File: config.mk
export PLATFORM = ihp-sg13g2
export DESIGN_NAME = shift_issue_stage
export DESIGN_NICKNAME = d
export VERILOG_FILES = /design/src/rtl/shift_issue_stage_pkg.sv /design/src/rtl/shift_funct_decode.sv /design/src/rtl/shift_issue_stage.sv
export SDC_FILE = /design/constraint.sdc
export NUM_CORES = 1
export LEC_CHECK = 0
export ABC_AREA = 1
export BUFFER_PORTS_ARGS = -buffer_cell sg13g2_buf_2
export CORE_ASPECT_RATIO = 1.5
export CORE_MARGIN = 35
export CORE_UTILIZATION = 50
export CTS_CLUSTER_DIAMETER = 150
export CTS_CLUSTER_SIZE = 8
export DETAILED_ROUTE_END_ITERATION = 10
export GPL_TIMING_DRIVEN = 1
export PLACE_DENSITY_LB_ADDON = 0.3
export SLEW_MARGIN = 20
export SYNTH_ARGS = -nofsm -noshare
export SYNTH_HDL_FRONTEND = slang
export SYNTH_SLANG_ARGS = --single-unit
export TNS_END_PERCENT = 20
File: constraint.sdc
create_clock -name CLK -period 1.24 [get_ports CLK]
set_input_delay 0.248 -clock CLK [delete_from_list [all_inputs] [get_ports CLK]]
set_output_delay 0.248 -clock CLK [all_outputs]
set_load 0.02 [all_outputs]
File: src/rtl/shift_issue_stage_pkg.sv
// Shared definitions for the shift issue stage: funct codes, queue state encodings
// and the decoded-entry payload handed to SHIFT32.
package shift_issue_stage_pkg;

  localparam int unsigned DATA_W  = 32;
  localparam int unsigned FUNCT_W = 6;
  localparam int unsigned SHAMT_W = 5;
  localparam int unsigned ENTRY_W = DATA_W + DATA_W + 1;

  localparam logic [FUNCT_W-1:0] FN_SLL  = 6'h01;
  localparam logic [FUNCT_W-1:0] FN_SRL  = 6'h02;
  localparam logic [FUNCT_W-1:0] FN_SLLV = 6'h04;
  localparam logic [FUNCT_W-1:0] FN_SRLV = 6'h06;

  localparam logic [1:0] ST_EMPTY = 2'd0;
  localparam logic [1:0] ST_ONE   = 2'd1;
  localparam logic [1:0] ST_FULL  = 2'd2;

  typedef struct packed {
    logic [DATA_W-1:0] d;
    logic [DATA_W-1:0] s;
    logic              lnr;
  } entry_t;

endpackage

File: src/rtl/shift_funct_decode.sv
// Combinational funct/shamt/rt decoder into SHIFT32 operands.
// Variable-amount shifts (sllv/srlv) are decoded only when SHIFT_ISSUE_VAR_EN is defined.
module shift_funct_decode
  import shift_issue_stage_pkg::*;
(
  input  logic [FUNCT_W-1:0] funct,
  input  logic [SHAMT_W-1:0] shamt,
  input  logic [DATA_W-1:0]  rs_data,
  input  logic [DATA_W-1:0]  rt_data,
  output logic               legal_c,
  output entry_t             entry_c
);

`ifndef SHIFT_ISSUE_VAR_EN
  logic unused_rt;
  assign unused_rt = ^rt_data;
`endif

  always_comb begin
    legal_c     = 1'b0;
    entry_c.d   = rs_data;
    entry_c.s   = DATA_W'(shamt);
    entry_c.lnr = 1'b0;
    case (funct)
      FN_SLL: begin
        legal_c     = 1'b1;
        entry_c.lnr = 1'b1;
      end
      FN_SRL: begin
        legal_c     = 1'b1;
      end
`ifdef SHIFT_ISSUE_VAR_EN
      // Full 32-bit amount passes through; SHIFT32 saturates >= 32 itself.
      FN_SLLV: begin
        legal_c     = 1'b1;
        entry_c.s   = rt_data;
        entry_c.lnr = 1'b1;
      end
      FN_SRLV: begin
        legal_c     = 1'b1;
        entry_c.s   = rt_data;
      end
`endif
      default: legal_c = 1'b0;
    endcase
  end

endmodule

File: src/rtl/shift_issue_stage.sv
// Decodes R-type shifts and buffers them in a 2-entry elastic queue ahead of SHIFT32.
// Optional sllv/srlv decode is enabled by defining SHIFT_ISSUE_VAR_EN.
module shift_issue_stage
  import shift_issue_stage_pkg::*;
#(
  parameter int unsigned CNT_W = 16
) (
  input  logic               CLK,
  input  logic               RST,
  input  logic               in_valid,
  output logic               in_ready,
  input  logic [FUNCT_W-1:0] in_funct,
  input  logic [SHAMT_W-1:0] in_shamt,
  input  logic [DATA_W-1:0]  in_rs_data,
  input  logic [DATA_W-1:0]  in_rt_data,
  output logic               out_valid,
  input  logic               out_ready,
  output logic [DATA_W-1:0]  out_D,
  output logic [DATA_W-1:0]  out_S,
  output logic               out_LnR,
  output logic               err_illegal,
  output logic [CNT_W-1:0]   issue_count
);

  logic       dec_legal;
  entry_t     dec_entry;

  logic [1:0] state, state_nxt;
  logic       head, head_nxt;
  logic       tail, tail_nxt;
  entry_t     mem [2];
  entry_t     mem_nxt [2];
  entry_t     head_entry_nxt;
  logic       accept, push, pop;

  shift_funct_decode u_decode (
    .funct   (in_funct),
    .shamt   (in_shamt),
    .rs_data (in_rs_data),
    .rt_data (in_rt_data),
    .legal_c (dec_legal),
    .entry_c (dec_entry)
  );

  // Next-state: queue occupancy, pointers and storage.
  always_comb begin
    accept         = in_valid & in_ready;
    push           = accept & dec_legal;
    pop            = out_valid & out_ready;
    state_nxt      = state;
    head_nxt       = head;
    tail_nxt       = tail;
    mem_nxt        = mem;

    case (state)
      ST_EMPTY: if (push) state_nxt = ST_ONE;
      ST_ONE: begin
        if (push && !pop)      state_nxt = ST_FULL;
        else if (!push && pop) state_nxt = ST_EMPTY;
      end
      ST_FULL:  if (pop) state_nxt = ST_ONE;
      default:  state_nxt = ST_EMPTY;
    endcase

    if (push) begin
      mem_nxt[tail] = dec_entry;
      tail_nxt      = ~tail;
    end
    if (pop) head_nxt = ~head;

    // Outputs are registered copies of whatever will sit at the head next cycle.
    head_entry_nxt = mem_nxt[head_nxt];
  end

  always_ff @(posedge CLK) begin
    if (RST) begin
      state       <= ST_EMPTY;
      head        <= 1'b0;
      tail        <= 1'b0;
      mem[0]      <= '0;
      mem[1]      <= '0;
      in_ready    <= 1'b1;
      out_valid   <= 1'b0;
      out_D       <= '0;
      out_S       <= '0;
      out_LnR     <= 1'b0;
      err_illegal <= 1'b0;
      issue_count <= '0;
    end else begin
      state       <= state_nxt;
      head        <= head_nxt;
      tail        <= tail_nxt;
      mem[0]      <= mem_nxt[0];
      mem[1]      <= mem_nxt[1];
      in_ready    <= (state_nxt != ST_FULL);
      out_valid   <= (state_nxt != ST_EMPTY);
      out_D       <= head_entry_nxt.d;
      out_S       <= head_entry_nxt.s;
      out_LnR     <= head_entry_nxt.lnr;
      err_illegal <= accept & ~dec_legal;
      if (push) issue_count <= issue_count + CNT_W'(1);
    end
  end

endmodule

* Word-level counts from Yosys, hierarchy flattened
Index checks and enable logic that the tools add are counted.
Word-level totals: output and inout port bits 84, register bits 218, RAM bits 0, memories kept 0, input port bits 79, bits in latches 0, logic and storage cells 57, bits in read-only memories 0
Operators by class: mux-type cells 15, shift operators 0, add/subtract/negate cells 1, equality and inequality tests 5, $lt $le $gt $ge 3, multipliers 0, div/mod/pow operators 0, reduce and logical (&&, ||, !) cells 8, bitwise operators 9
Operators by type and width (count):
- $mux 65 | 4
- $bwmux 130 | 1
- $mux 130 | 1
- $demux 65 s1 | 1
- $add 16x1->16 const B | 1
- $mux 2 | 4
- $eq 6x1->1 const B | 1
- $eq 6x2->1 const B | 1
- $pmux 2 s3 | 1
- $and 1x1->1 | 4
- $ge 2x2->1 const B | 2
- $not 1->2 | 2
- $logic_and 1x1->1 | 3
- $mux 1 | 3
- $not 1->1 | 3
- $eq 2x1->1 const B | 1
- $eq 2x2->1 const B | 1
- $logic_not 1->1 | 2
- $logic_not 2->1 | 1
- $lt 2x1->1 const B | 1
- $ne 2x2->1 const B | 1
- $reduce_bool 2->1 | 1
- $reduce_or 2->1 | 1

* Longest topological paths before layout
Gate-level depths: netlist of the first run.
depth after elaboration 10, mapped depth 11, mapped depth without buffers 11

* Modules after synthesis
From an unflattened synthesis of the first run, not the netlist that was laid out.
Second synthesis, totals: cell total of the unflattened synthesis 989, area total of the unflattened synthesis 16915.7 um2
Modules (own cells, without submodules):
- shift_issue_stage | instances 1, area each 16373.1 um2, cells an instance 917
- shift_funct_decode | instances 1, area each 542.5 um2, cells an instance 72

* Least setup slack after synthesis of the first run
OpenSTA, ideal clock, no wires.
path type input to register, start input port in_funct[2], end register issue_count[15], required time 1121 ps, buffers on the path 0, path slack -52 ps, arrival time 1173 ps, stages on the path 10, cell sequence nor2_2 > nand2_2 > nor2_2 > nand4_1 > nor3_2 > nand3_1 > nor3_2 > nand2_2 > nand2b_2 > nor2b_2
On the way: cells in the longest elaborated chain, start to end 4
RTL lines:
- start: declaration | RTL line shift_issue_stage.sv:12 | input logic [FUNCT_W-1:0] in_funct,
- $eq 6x1->1 / $eq 6x2->1 (equally long branches) | RTL line shift_funct_decode.sv:24 | case (funct)
- $reduce_or 2->1 (no source line) (*)
- $mux 1 (*) | RTL line shift_funct_decode.sv:24
- $and 1x1->1 (*) | RTL line shift_issue_stage.sv:48 | push = accept & dec_legal;
- end signal: assignment | RTL line shift_issue_stage.sv:101 | if (push) issue_count <= issue_count + CNT_W'(1);
- end: declaration | RTL line shift_issue_stage.sv:22 | output logic [CNT_W-1:0] issue_count
Every way passes the cells marked *; elsewhere a longest branch is shown, timed or not. A chain may end at the register's enable or synchronous reset.

* Final worst setup path of the first run
start register issue_count[6], end register issue_count[15]
On the way: cells in the longest elaborated chain, start to end 1
RTL lines (RTL line):
- $add 16x1->16 | shift_issue_stage.sv:101
Every way passes these cells.

==> results.cfg, run 1 <==
[status]
status = finished, final reports clean

[pwr]
p_leak_nw = 746.7
swShare_pct = 13.75
internal_power_w = 0.01341
seq_power_share_pct = 61.6
power_density_nw_per_um2 = 715.5
finalPower_w = 0.01555
vdd_drop_max_v = 0.01718
comb_power_share_pct = 2.6
p_switching_w = 0.002137
pwr-share-clk_pct = 35.8

[setup_path]
worstSetupPathType = flop to flop
arrival_ns = 1.40
required_ns = 1.41
crit_path_max_fanout = 4
critPathCaptureType = flop
start_kind = flop

[floorplan]
ioPinCount = 163
die_area_um2 = 62130
coreArea_um2 = 31340
die_h_um = 288.3
nWellTaps = 0
die_w_um = 215.5
rows = 57
initial_core_util_pct = 50.69

[detailed_routing]
post-route-drc-count = 0
firstDrtPassIters = 4
viasPerCell = 4.846
vias = 6436
wirelength_mm = 28.99
wl_metal2_mm = 16.87
ant_nets = 0
drt-initial-drc-count = 248
route.metal3.wl_mm = 11.66
wl_metal4_um = 454
wl_per_cell_um = 21.83

[synthesis]
avgSynthCellArea_um2 = 19.23
synth_seq_cells = 218
synthDistinctLibCells = 27
synth_warnings = 1
ys_seq_area_share_pct = 67.24
synth-compound-area-share_pct = 8.350
synth_comb_area_leader = simple AND/OR/NAND/NOR gates
synth_cells = 826
synth_xor_xnor_area_share_pct = 0.1828
synth_simple_gate_area_share_pct = 20.30
synth_flop_cell = dfrbpq_1
muxShareOfSynthArea_pct = 0.1142
synthesis.area_um2 = 15880

[layout]
final_area_um2 = 21730
area_delta_synth_final_pct = 36.81
post_route_cells_drive_above_1_share_pct = 19.20
antenna_cells = 0
nets = 1408
final_util_pct = 69.34

[clock_tree]
clk_pin_slew_ns = 0.03
cts.sinks = 218
clock_latency_ns = 0.29
root_buffer = buf_8
hold_buffers = 0
cts_tree = done
ctsHtreeMaxLevel = 2
cts_buffers = 33
clk_path_buf_depth = 3

[timing]
setup_slack_ns = 0.003869
fin_crit_sh_pct = 99.69
drv_fanout = 0
min_period_ns = 1.236
max_slew_margin_pct = 91.22
hold_viol_final = 0
fmaxAchievable_ghz = 0.8090
finalSetupViolCount = 0
rsz0062_at_grt = yes
slew_viol_final = 0
hold_ws_ns = 0.1853
tightest_slew_ns = 0.2201
fin_worst_skew_ns = 0.008249

[global_route]
grt_pass1_wl_mm = 44.30
grt_usage_pct = 6.056
grt_max_degree = 9
grt_pass1_vias = 6636
grt_overflow = 0
antenna_found_initial = 0

[run]
maxCapViolations = 0

[place]
place_area_um2 = 20180
dp_hpwl_mm = 22.63
place_ws_ns = -0.1918
finalWeightedCongestion = 0.5254
port_buffers = 130

[hold_path]
hp-class = input port to flop
==> metrics by stage <==
step / TNS (ns) / cells
after CTS: -0.02355 / 1325
after global placement: -18.98 / 1291
after global routing: -0.3942 / 1328
after floorplan: -0.5479 / 1043
final: 0 / 1328
after detailed placement: -22.71 / 1291
==> flip-flops by register name, summed over array words and instances (netlist names) <==
name         flops
out_S           32
head             1
mem            130
out_LnR          1
err_illegal      1
out_valid        1
issue_count     16
state            2
in_ready         1
tail             1
out_D           32
==> layer usage <==
metal	vias to the layer above	global-route usage (%)	share of wire, %
Metal3	84	9.007	40
Metal4	0	0	1.6
Metal2	2690	15.82	58
Metal5	-	0	0
Metal1	3662	-	-
==> power by group through the flow <==
stage	clock, W	sequential [W]	combinational, W
final	0.00557	0.00958	0.000401
after floorplan	0	0.00967	0.000204
after detailed placement	0	0.00966	0.000387
after global routing	0.00589	0.00957	0.000447
after CTS	0.00566	0.00958	0.000389
after global placement	0	0.00966	0.000383
==> synth_stat cells (2+ instances only) <==
cell type  number  area [um^2]
a21oi_1         5        45.36
and3_1         26        330.2
buf_1          34        246.8
buf_2          20        181.4
dfrbpq_1      218        10680
inv_1          26        141.5
inv_2           2        14.52
nand2_1        42        304.8
nand2_2         3        32.66
nand2b_1      112         1016
nand3_1        30        272.2
nand4_1         2        21.77
nor2_1        129        936.2
nor2_2          3        32.66
nor2b_1         4        36.29
nor3_1         19        172.4
nor3_2          2        32.66
o21ai_1       140         1270
==> layout by cell type, fill, tap and decap left out <==
cell type / Yosys / routed
tiehi: 1 / 218
dfrbpq_1: 218 / 215
buf_2: 20 / 145
o21ai_1: 140 / 140
nor2_1: 129 / 123
buf_1: 34 / 115
nand2b_1: 112 / 112
nand2_1: 42 / 40
buf_16: 0 / 34
buf_8: 0 / 32
nand3_1: 30 / 30
and3_1: 26 / 26
inv_1: 26 / 22
nor3_1: 19 / 16
buf_4: 1 / 14
nor2_2: 3 / 9
inv_2: 2 / 6
nand2_2: 3 / 5
nor3_2: 2 / 5
a21oi_1: 5 / 5
nor2b_1: 4 / 4
dfrbpq_2: 0 / 3
nand4_1: 2 / 2
xor2_1: 1 / 1
xnor2_1: 1 / 1
mux2_1: 1 / 1
nand2b_2: 1 / 1
nor2b_2: 1 / 1
and2_1: 1 / 1
a22oi_1: 1 / 1
==> cells by family after synthesis <==
kind of cell | after synthesis
and+or+nand+nor | 375
DFF | 218
AOI/OAI and AO/OA | 146
buffers and inverters | 83
xor gates and xnor gates | 2
muxes | 1
other | 1
==> area by class of cell <==
| type | count | area, um^2 |
|---|---|---|
| Fill cell | 1444 | 9607 |
| Clock buffer | 34 | 1433 |
| Inverter | 28 | 163.3 |
| Sequential cell | 218 | 10690 |
| Timing Repair Buffer | 306 | 3217 |
| Tie cell | 218 | 1582 |
| Multi-Input combinational cell | 524 | 4648 |
==> repair_timing <==
item,4_1_cts,5_1_grt
gates resized for setup,2,19
pin swaps,1,5
setup buffers,0,3
endpoints found under the setup margin,4,173
==> critical path, cell delays in order, from the launching register on <==
cell and delay (ns):
dfrbpq_1 0.18, nand3_1 0.08, nor2_1 0.07, nand4_1 0.17, nor3_2 0.12, nand3_1 0.14
nor3_2 0.15, nand2_2 0.08, nand2b_2 0.03, nor2b_2 0.09
==> final timing paths <==
check / startpoint / slack, ns / to / cells past startpoint
max reg2reg: issue_count[6] / 0.004 / issue_count[15] / 9
max: issue_count[6] / 0.004 / issue_count[15] / 9
min reg2reg: mem[31] / 0.28 / mem[31] / 2
min: in_valid / 0.19 / err_illegal / 4
No activity file was read; power rests on OpenSTA's default activity.
==> inputs of run 2 (changes only) <==
--- a/config.mk
+++ b/config.mk
@@ -15,6 +15,7 @@
 export DETAILED_ROUTE_END_ITERATION = 10
 export GPL_TIMING_DRIVEN = 1
 export PLACE_DENSITY_LB_ADDON = 0.3
+export REMOVE_ABC_BUFFERS = 1
 export SLEW_MARGIN = 20
 export SYNTH_ARGS = -nofsm -noshare
 export SYNTH_HDL_FRONTEND = slang
==> run 2 against run 1 <==
Against the previous run: count of clock-buffer cells in the layout unchanged; largest power group unchanged; critical endpoint unchanged; cell count increased by 1.1%; power about the same; the run now ends with setup timing unresolved.
==> results.cfg, run 2 (same netlist as run 1, synthesis figures left out) <==
[status]
status = finished, violations left
violations = setup timing

[layout]
post_route_cells_drive_above_1_share_pct = 19.60
fillers = 1456
largest_reg_flops = 130
area_delta_synth_final_pct = 36.82
final_common_cell = tiehi
nets = 1422
fin_cells = 1342
largest-register = mem
antenna_cells = 0
final_cell_mix = 218 x tiehi, 216 x dfrbpq_1, 156 x buf_2, 140 x o21ai_1, 125 x nor2_1
reg_top3 = mem x130, out_D x32, out_S x32

[place]
port_buffers = 130
place_ws_ns = -0.2437
dp_hpwl_mm = 23.16
finalWeightedCongestion = 0.5173
place_inst = 1299

[floorplan]
rows = 57
nWellTaps = 0
coreArea_um2 = 31340
die_w_um = 215.5
initial_core_util_pct = 50.69
ioPinCount = 163
die_area_um2 = 62130
die_h_um = 288.3

[clock_tree]
ctsHtreeMaxLevel = 2
cts.sinks = 218
root_buffer = buf_8
cts_buffers = 33
clk_path_buf_depth = 3
clk_pin_slew_ns = 0.03
clock_latency_ns = 0.30
cts_tree = done
hold_buffers = 0

[run]
maxCapViolations = 0

[global_route]
grt_max_degree = 9
grt_usage_pct = 6.094
metal3_usage_pct = 9.024
grt-busiest-layer = Metal2
grt_pass1_wl_mm = 44.29
metal2_usage_pct = 15.89
grt_overflow = 0
antenna_found_initial = 0
grt_pass1_vias = 6638
globalRoutemetal4Util_pct = 0.07554

[pwr]
p_leak_nw = 744.0
power_density_nw_per_um2 = 716.0
swShare_pct = 13.80
internal_power_w = 0.01341
seq_power_share_pct = 61.5
vdd_drop_max_v = 0.01236
comb_power_share_pct = 2.6
p_switching_w = 0.002148
pwr-share-clk_pct = 35.8

[timing]
slew_viol_final = 0
finalSetupViolCount = 2
fin_crit_sh_pct = 102.8
drv_fanout = 0
hold_viol_final = 0
rsz0062_at_grt = yes
fmaxAchievable_ghz = 0.7844
min_period_ns = 1.275
hold_ws_ns = 0.1394
fin_worst_skew_ns = 0.006344
max_slew_margin_pct = 91.64
tightest_slew_ns = 0.2097
setup_slack_ns = -0.03487

[detailed_routing]
vias = 6482
wirelength_mm = 29.48
firstDrtPassIters = 4
ant_nets = 0
drt-initial-drc-count = 272
viasPerCell = 4.830
wl_per_cell_um = 21.96
post-route-drc-count = 0

[setup_path]
crit_path_max_fanout = 4
critPathCaptureType = flop
reg2reg_setup_slack_ns = -0.03
start_kind = flop
arrival_ns = 1.45
worstSetupPathType = flop to flop
required_ns = 1.41

[hold_path]
hp-class = input port to flop
==> run 2: timing repair <==
action / in CTS / in global routing
resized for setup: 6 / 23
setup buffers: 4 / 5
endpoints found under the setup margin: 33 / 129
pin swaps: 2 / 11
==> run 2: worst max-delay path: stages (launching register included) <==
cell and delay (ns):
dfrbpq_1 0.18, nand3_1 0.09, nor2_1 0.07, nand4_1 0.12
buf_2 0.11, nor3_2 0.08, nand3_1 0.13, nor3_2 0.16
nand2_2 0.09, nand2b_2 0.04, nor2b_2 0.09
==> run 2: metrics by stage <==
| stage | power (W) | TNS, ns | util (%) | area, um^2 |
|---|---|---|---|---|
| after floorplan | 0.009834 | -317.03 | - | 17020 |
| after global placement | 0.01004 | -24.88 | 64.07 | 20080 |
| after detailed placement | 0.01005 | -34.98 | 64.07 | 20080 |
| after CTS | 0.01563 | -0.07363 | 68.81 | 21560 |
| after global routing | 0.01592 | -1.009 | 69.35 | 21730 |
| final | 0.01556 | -0.04741 | 69.35 | 21730 |
==> run 2: worst paths after layout <==
kind,from,cells past startpoint,to
setup / recovery,issue_count[6],10,issue_count[15]
hold / removal,in_valid,3,err_illegal
setup reg to reg,issue_count[6],10,issue_count[15]
hold reg to reg,mem[27],2,mem[27]
==> run 2: final cells by class <==
type	count	area (um^2)	share of cell area [%]
flip-flops and latches	218	10680	49.16
repair buffers	320	3237	14.90
tie cells	218	1582	7.281
clock buffers	34	1433	6.596
multi-input cells	524	4638	21.34
inverters	28	157.9	0.7264
==> run 2: layer usage <==
metal / up-vias / wire, um
Metal1: 3686 / -
Metal2: 2710 / 17250
Metal3: 86 / 11790
Metal4: 0 / 439
Metal5: - / 0
==> run 2: power groups by stage <==
| stage | logic [W] | clock network [W] | registers (W) |
|---|---|---|---|
| finish | 0.000407 | 0.00558 | 0.00958 |
| global route | 0.000455 | 0.00589 | 0.00957 |
| CTS | 0.000393 | 0.00566 | 0.00957 |
| detailed placement | 0.000391 | 0 | 0.00966 |
| global placement | 0.000387 | 0 | 0.00966 |
| floorplan | 0.000167 | 0 | 0.00967 |
